--- config.mk ---
export PLATFORM = asap7
export DESIGN_NAME = stamp_write_scheduler_flat
export DESIGN_NICKNAME = d
export VERILOG_FILES = /design/src/rtl/stamp_write_scheduler_pkg.sv /design/src/rtl/stamp_write_scheduler_if.sv /design/src/rtl/stamp_fifo.sv /design/src/rtl/stamp_write_scheduler.sv /design/src/flat_wrapper.sv
export SDC_FILE = /design/constraint.sdc
export NUM_CORES = 2
export LEC_CHECK = 0
export BUFFER_PORTS_ARGS = -buffer_cell BUFx2_ASAP7_75t_R
export CORE_AREA = 0.5 0.5 45.4 45.6
export CORNER = BC
export CTS_CLUSTER_DIAMETER = 5
export CTS_CLUSTER_SIZE = 8
export DETAILED_ROUTE_END_ITERATION = 7
export DIE_AREA = 0 0 45.9 46.1
export PLACE_DENSITY = 0.61
export SLEW_MARGIN = 20
export SYNTH_ARGS = -nofsm -noshare
export SYNTH_HDL_FRONTEND = slang
export SYNTH_SLANG_ARGS = --single-unit
--- constraint.sdc ---
# times in ps, capacitances in fF
create_clock -name clk -period 840 [get_ports clk]
set_input_delay 42 -clock clk [delete_from_list [all_inputs] [get_ports clk]]
set_output_delay 42 -clock clk [all_outputs]
set_load 2 [all_outputs]
--- src/rtl/stamp_write_scheduler_pkg.sv ---
// rtl/stamp_write_scheduler_pkg.sv - shared command codes, FSM encodings and command decode
package stamp_write_scheduler_pkg;

  // Command codes shared with the command unit
  localparam logic [3:0] CMD_NOP     = 4'h0;
  localparam logic [3:0] CMD_STAMP   = 4'h1;
  localparam logic [3:0] CMD_HOLD    = 4'h2;
  localparam logic [3:0] CMD_RELEASE = 4'h3;
  localparam logic [3:0] CMD_FINISH  = 4'hF;

  // Scheduler FSM encodings
  localparam logic [1:0] ST_IDLE  = 2'd0;
  localparam logic [1:0] ST_RUN   = 2'd1;
  localparam logic [1:0] ST_DRAIN = 2'd2;

  typedef struct packed {
    logic stamp;
    logic hold;
    logic rel;
    logic finish;
  } cmd_dec_t;

  // Unknown codes decode to all-zero, i.e. behave as NOP
  function automatic cmd_dec_t decode_cmd(input logic [3:0] code);
    cmd_dec_t d;
    d.stamp  = (code == CMD_STAMP);
    d.hold   = (code == CMD_HOLD);
    d.rel    = (code == CMD_RELEASE);
    d.finish = (code == CMD_FINISH);
    return d;
  endfunction

endpackage

--- src/rtl/stamp_write_scheduler_if.sv ---
// rtl/stamp_write_scheduler_if.sv - memory write request channel
interface stamp_write_scheduler_if #(
  parameter int TS_W = 64
) ();
  logic            wr_valid;
  logic            wr_ready;
  logic [63:0]     wr_addr;
  logic [TS_W-1:0] wr_data;

  modport master (output wr_valid, output wr_addr, output wr_data, input wr_ready);
  modport slave  (input wr_valid, input wr_addr, input wr_data, output wr_ready);
endinterface

--- src/rtl/stamp_fifo.sv ---
// rtl/stamp_fifo.sv - timestamp FIFO with registered head entry
module stamp_fifo #(
  parameter int DEPTH = 16,
  parameter int TS_W  = 64
) (
  input  logic            clk,
  input  logic            rst_n,
  input  logic            i_push,
  input  logic            i_pop,
  input  logic [TS_W-1:0] i_din,
  output logic [TS_W-1:0] o_head,
  output logic            o_full,
  output logic            o_empty
);
  localparam int AW = $clog2(DEPTH);
  localparam int CW = AW + 1;

  logic [TS_W-1:0] r_mem [DEPTH];
  logic [AW-1:0]   r_rd_ptr;
  logic [AW-1:0]   r_wr_ptr;
  logic [CW-1:0]   r_count;
  logic [TS_W-1:0] r_head;
  logic [AW-1:0]   w_rd_next;

  assign w_rd_next = r_rd_ptr + AW'(1);
  assign o_full    = (r_count == CW'(DEPTH));
  assign o_empty   = (r_count == '0);
  assign o_head    = r_head;

  // Storage array; contents are don't-care until counted as valid, so no reset
  always_ff @(posedge clk) begin
    if (i_push) r_mem[r_wr_ptr] <= i_din;
  end

  // Pointers, occupancy and head register; a push into an empty (or emptying) FIFO bypasses into the head
  always_ff @(posedge clk or negedge rst_n) begin
    if (!rst_n) begin
      r_rd_ptr <= '0;
      r_wr_ptr <= '0;
      r_count  <= '0;
      r_head   <= '0;
    end else begin
      if (i_push) r_wr_ptr <= r_wr_ptr + AW'(1);
      if (i_pop)  r_rd_ptr <= w_rd_next;
      case ({i_push, i_pop})
        2'b10:   r_count <= r_count + CW'(1);
        2'b01:   r_count <= r_count - CW'(1);
        default: r_count <= r_count;
      endcase
      if (i_pop) begin
        if (r_count == CW'(1)) begin
          if (i_push) r_head <= i_din;
        end else begin
          r_head <= r_mem[w_rd_next];
        end
      end else if (i_push && (r_count == '0)) begin
        r_head <= i_din;
      end
    end
  end
endmodule

--- src/rtl/stamp_write_scheduler.sv ---
// rtl/stamp_write_scheduler.sv - buffers cycle-count timestamps and writes them to memory in order
module stamp_write_scheduler
  import stamp_write_scheduler_pkg::*;
#(
  parameter int DEPTH = 16,
  parameter int TS_W  = 64
) (
  input  logic                     clk,
  input  logic                     rst_n,
  input  logic                     start,
  output logic                     done,
  input  logic [3:0]               command,
  input  logic [63:0]              base_addr,
  stamp_write_scheduler_if.master  wr,
  output logic [31:0]              stamp_count,
  output logic                     overflow
);
  logic [1:0]      r_state;
  logic [TS_W-1:0] r_cnt;
  logic [63:0]     r_base;
  logic [31:0]     r_stamp_count;
  logic            r_overflow;
  logic            r_hold;
  logic            r_lock;

  cmd_dec_t        w_cmd;
  logic            w_start_ok;
  logic            w_run;
  logic            w_drain;
  logic            w_wr_valid;
  logic            w_pop;
  logic            w_push_req;
  logic            w_push;
  logic            w_drop;
  logic            w_full;
  logic            w_empty;
  logic [TS_W-1:0] w_head;

  assign w_cmd      = decode_cmd(command);
  assign w_start_ok = (r_state == ST_IDLE) && start;
  assign w_run      = (r_state == ST_RUN);
  assign w_drain    = (r_state == ST_DRAIN);

  // r_lock keeps an offered write up through a stall even if HOLD lands meanwhile
  assign w_wr_valid = !w_empty && (r_lock || (w_run && !r_hold) || w_drain);
  assign w_pop      = w_wr_valid && wr.wr_ready;
  assign w_push_req = w_run && w_cmd.stamp;
  assign w_push     = w_push_req && (!w_full || w_pop);
  assign w_drop     = w_push_req && !w_push;

  assign done        = (r_state == ST_IDLE);
  assign wr.wr_valid = w_wr_valid;
  assign wr.wr_data  = w_head;
  assign wr.wr_addr  = r_base + {29'd0, r_stamp_count, 3'b000};
  assign stamp_count = r_stamp_count;
  assign overflow    = r_overflow;

  stamp_fifo #(
    .DEPTH (DEPTH),
    .TS_W  (TS_W)
  ) u_fifo (
    .clk     (clk),
    .rst_n   (rst_n),
    .i_push  (w_push),
    .i_pop   (w_pop),
    .i_din   (r_cnt),
    .o_head  (w_head),
    .o_full  (w_full),
    .o_empty (w_empty)
  );

  // Session FSM: start opens a run, FINISH drains, an empty FIFO closes the session
  always_ff @(posedge clk or negedge rst_n) begin
    if (!rst_n) begin
      r_state <= ST_IDLE;
    end else begin
      case (r_state)
        ST_IDLE:  if (start) r_state <= ST_RUN;
        ST_RUN:   if (w_cmd.finish) r_state <= ST_DRAIN;
        ST_DRAIN: if (w_empty) r_state <= ST_IDLE;
        default:  r_state <= ST_IDLE;
      endcase
    end
  end

  // Timestamp counter restarts at zero on each accepted start and otherwise free-runs
  always_ff @(posedge clk or negedge rst_n) begin
    if (!rst_n)          r_cnt <= '0;
    else if (w_start_ok) r_cnt <= '0;
    else                 r_cnt <= r_cnt + TS_W'(1);
  end

  // Session registers: base address, completed-write count and sticky drop flag
  always_ff @(posedge clk or negedge rst_n) begin
    if (!rst_n) begin
      r_base        <= '0;
      r_stamp_count <= '0;
      r_overflow    <= 1'b0;
    end else if (w_start_ok) begin
      r_base        <= base_addr;
      r_stamp_count <= '0;
      r_overflow    <= 1'b0;
    end else begin
      if (w_pop)  r_stamp_count <= r_stamp_count + 32'd1;
      if (w_drop) r_overflow    <= 1'b1;
    end
  end

  // Hold flag follows HOLD/RELEASE in RUN; FINISH and a new session clear it
  always_ff @(posedge clk or negedge rst_n) begin
    if (!rst_n)                        r_hold <= 1'b0;
    else if (w_start_ok)               r_hold <= 1'b0;
    else if (w_run && w_cmd.finish)    r_hold <= 1'b0;
    else if (w_run && w_cmd.hold)      r_hold <= 1'b1;
    else if (w_run && w_cmd.rel)       r_hold <= 1'b0;
  end

  // Remember that a write is being offered but not yet taken
  always_ff @(posedge clk or negedge rst_n) begin
    if (!rst_n) r_lock <= 1'b0;
    else        r_lock <= w_wr_valid && !wr.wr_ready;
  end
endmodule

--- src/flat_wrapper.sv ---
// flat-port wrapper written by rule: the top's interface ports become plain ports
module stamp_write_scheduler_flat import stamp_write_scheduler_pkg::*;
#(
  parameter int DEPTH = 16,
  parameter int TS_W  = 64
)
  (clk, rst_n, start, done, command, base_addr, stamp_count, overflow, wr_wr_valid, wr_wr_addr, wr_wr_data, wr_wr_ready);
  stamp_write_scheduler_if #(.TS_W(TS_W)) wr_i ();
  input  logic clk;
  input  logic rst_n;
  input  logic start;
  output logic done;
  input  logic [3:0] command;
  input  logic [63:0] base_addr;
  output logic [31:0] stamp_count;
  output logic overflow;
  output wire logic [$bits(wr_i.wr_valid)-1:0] wr_wr_valid;
  output wire logic [$bits(wr_i.wr_addr)-1:0] wr_wr_addr;
  output wire logic [$bits(wr_i.wr_data)-1:0] wr_wr_data;
  input wire logic [$bits(wr_i.wr_ready)-1:0] wr_wr_ready;
  assign wr_wr_valid = wr_i.wr_valid;
  assign wr_wr_addr = wr_i.wr_addr;
  assign wr_wr_data = wr_i.wr_data;
  assign wr_i.wr_ready = wr_wr_ready;
  stamp_write_scheduler #(.DEPTH(DEPTH), .TS_W(TS_W)) u_core (.clk(clk), .rst_n(rst_n), .start(start), .done(done), .command(command), .base_addr(base_addr), .wr(wr_i), .stamp_count(stamp_count), .overflow(overflow));
endmodule
==> metrics.md <==
| Metric | Value |
|---|---|
| Status | finished clean |
| Final Cycle Share | 64.0% |
| Seq cells post-synth | 1266 |
| CTS resizes | 0 |
| Remaining DRCs | 0 |
| Design area | 1030 sq um |
| Total CTS buffers | 195 |
| GRT overflow | 0 |
| Clock insertion delay at the later pin of the skew report | 97 ps |
| Die height | 46.1 um |
| Crit-path max FO | 56 |
| Reg power frac | 29.3% |
| DPL Wire Length | 13400 um |
| First-pass GRT wire length | 36500 um |
| Least-Margin Pin Slew | 315 ps |
| Cell internal pwr | 8730 uW |
| Unrepaired setup endpoints after global routing | false |
| Boundary pin count | 235 |
| Max cap viols | 0 |
| Slew margin rel. | 1.70% |
| Peak VDD IR | 5.41 mV |
| H-tree depth | 4 |
| Register area share after synthesis | 43.4% |
| Largest net degree at the start of global routing | 142 |
| Final Hold Violating Endpoints | 0 |
| GRT Total Usage | 14.2% |
| Post-CTS Setup Bufs | 0 |
| Nets@finish | 6971 |
| Core area | 2010 sq um |
| Final Util | 51.4% |
| Detail Route Antenna Nets | 0 |
| CTS tree | built |
| DR iter-0 viols | 1212 |
| Worst setup EP type | register |
| CP required | 913 ps |
| ANT cells | 0 |
| Endpoints failing setup | 0 |
| Cell variety after synth | 41 |
| Minimum clock period | 538 ps |
| Cells after synthesis | 6450 |
| Syn. warnings | 1 |
| Maximum clock path buffer count | 3 |
| PortBufs | 234 |
| Die Wd | 45.9 um |
| Share of layout cells above drive strength 1 | 38.0% |
| Power, Total | 12300 uW |
| Routed WL per cell | 3.42 um |
| Clk network pwr share | 38.3% |
| DRT Pass-1 Iters | 5 |
| Crit path DAT | 611 ps |
| Setup TNS | 0 ps |
| Sequential cell area | 390 sq um |
| Multi-input gate area | 456 sq um |
| Synthesized area per cell | 0.140 sq um |
| Worst Clk Skew | 12.4 ps |
| Vias | 65700 |
| Hold-fix buffers at CTS | 356 |
| Via count of the first global-routing pass | 57600 |
| Core Rows | 166 |
| Initial Utilization | 44.8% |
| Final wirelength | 25500 um |
| Comb power frac | 32.4% |
| Fillcell total | 9437 |
| Power density over cell area | 11900 nW/um^2 |
| GPL Wtd Cong | 0.562 |
| Area after DPL | 901 sq um |
| Netlist Area Pre-Place | 900 sq um |
| Clock Sinks | 1266 |
| Switching Share | 29.1% |
| Sw Pwr | 3580 uW |
| Critical path class | reg -> reg |
| Clock Root Buffer | BUFx16f |
| Die area | 2120 sq um |
| HP Class | in -> async |
| Max Freq | 1.86 GHz |
| Vias/cell | 8.82 |
| Pins over their slew limit | 0 |
| P&R area growth vs syn | 14.7% |
| Clock slew at reported path FFs | 9 ps |
| Static leakage | 0.695 uW |
| Setup crit start kind | register |
[cell families after synthesis]
group	share of synthesized area, %
AOI/OAI and AO/OA	29.4
and+or+nand+nor	18.3
DFF	43.4
buffers and inverters	6.12
xor gates and xnor gates	2.48
adders and majority gates	0.300
other	0.00486
[sequential cells by signal, indices dropped and copies added, names as in the netlist]
signal,cells
u_core.u_fifo.r_mem,1024
u_core.r_base,64
u_core.r_cnt,64
u_core.u_fifo.o_head,64
u_core.stamp_count,32
u_core.u_fifo.r_count,5
u_core.u_fifo.r_rd_ptr,4
u_core.u_fifo.r_wr_ptr,4
u_core.r_state,2
u_core.overflow,1
u_core.r_hold,1
u_core.r_lock,1
[power by group through the flow]
stage                     Clock [uW]  Sequential [uW]  Combinational (uW)
after CTS                       4730             3610                3920
after global routing            4830             3640                4110
after floorplan                    0             3520                3320
after global placement             0             3660                3790
after detailed placement           0             3660                3810
final                           4710             3610                3990
[final timing paths]
check	to	slack (ps)	from	cells after the start
worst max-delay path	u_core.u_fifo.r_mem[15][38]	302	u_core.u_fifo.r_count[2]	8
worst min-delay path	u_core.r_cnt[8]	6	rst_n	5
worst min register to register	u_core.u_fifo.r_mem[13][0]	35	u_core.u_fifo.r_mem[13][0]	1
worst max register to register	u_core.u_fifo.r_mem[15][38]	302	u_core.u_fifo.r_count[2]	8
max in group asynchronous	u_core.u_fifo.o_head[51]	658	rst_n	6
min in group clk	u_core.r_base[18]	18	base_addr[18]	7
[routing by layer]
layer  vias up  wire, um  global-route usage, %  share of wire, %
M1       23100         -                      -                 -
M2       37900      9780                   34.2                38
M3        4246     12700                   29.7                50
M4         545      2470                   2.75               9.7
M5           4       536                   2.31               2.1
M6           2         0                      0                 0
M7           -         6                 0.0314             0.024
[final cells by class]
cell class                      count  area share (%)
Tie cell                          242            1.03
Timing Repair Buffer              669            5.13
Inverter                          156           0.666
Clock inverter                     17           0.313
Multi-Input combinational cell   4368            44.2
Tap cell                          416            1.17
Clock buffer                      316            9.70
Sequential cell                  1266            37.8
[cell usage in the layout, fill, tap and decap left out, types with 167 or more instances in the layout]
cell type / count
DFFHQNx1: 1024
AOI21x1: 990
AND2x2: 769
BUFx2: 664
AND3x1: 473
OA21x2: 448
AO21x1: 420
DFFASRHQNx1: 242
TIEHIx1: 242
BUFx24: 202
NAND2x1: 188
AO22x1: 188
OR3x1: 167
[metrics by stage]
stage                     hold WS, ps  cells  setup WS [ps]
after floorplan                  25.1   6691            509
after global placement           34.9   6753            333
after detailed placement         35.1   6753            332
after CTS                       0.718   7442            314
after global routing             7.14   7450            286
final                            5.88   7450            302
[Yosys cell counts (all sizes together)]
cell type | instances | share of area (%)
AND3 | 478 | 4.6
NAND3 | 1 | 0.018
AO32 | 9 | 0.12
MAJ | 19 | 0.28
OA21 | 448 | 5.1
DFFASRHQN | 242 | 10
NOR2 | 88 | 0.86
OAI22 | 5 | 0.081
XNOR2 | 90 | 1.6
NAND2 | 202 | 2.0
OR5 | 21 | 0.27
OR2 | 59 | 0.57
OA22 | 98 | 1.6
AND2 | 771 | 7.5
OA33 | 1 | 0.016
OA211 | 58 | 0.75
AOI21 | 990 | 13
AOI22 | 5 | 0.081
INV | 156 | 0.76
OR4 | 50 | 0.57
AO22 | 188 | 2.7
OAI21 | 49 | 0.63
AO211 | 6 | 0.16
OA222 | 38 | 0.74
NOR3 | 2 | 0.036
OR3 | 170 | 1.7
DFFHQN | 1024 | 33
AO21 | 421 | 4.1
BUF | 659 | 5.4
OA221 | 1 | 0.026
AO221 | 22 | 0.36
FA | 1 | 0.023
AOI221 | 1 | 0.023
AOI211 | 7 | 0.14
XOR2 | 49 | 0.87
TIEHI | 1 | 0.0049
AND4 | 20 | 0.23
[worst max-delay path, cell delays in order, from the launching register on]
cell and delay [ps]:
DFFASRHQNx1 53, AND4x1 32, AO221x1 61, AOI21x1 50, AND3x4 51, BUFx3 59
AND2x2 71, BUFx3 56, AOI21x1 23
(Power assumes the default switching activity.)
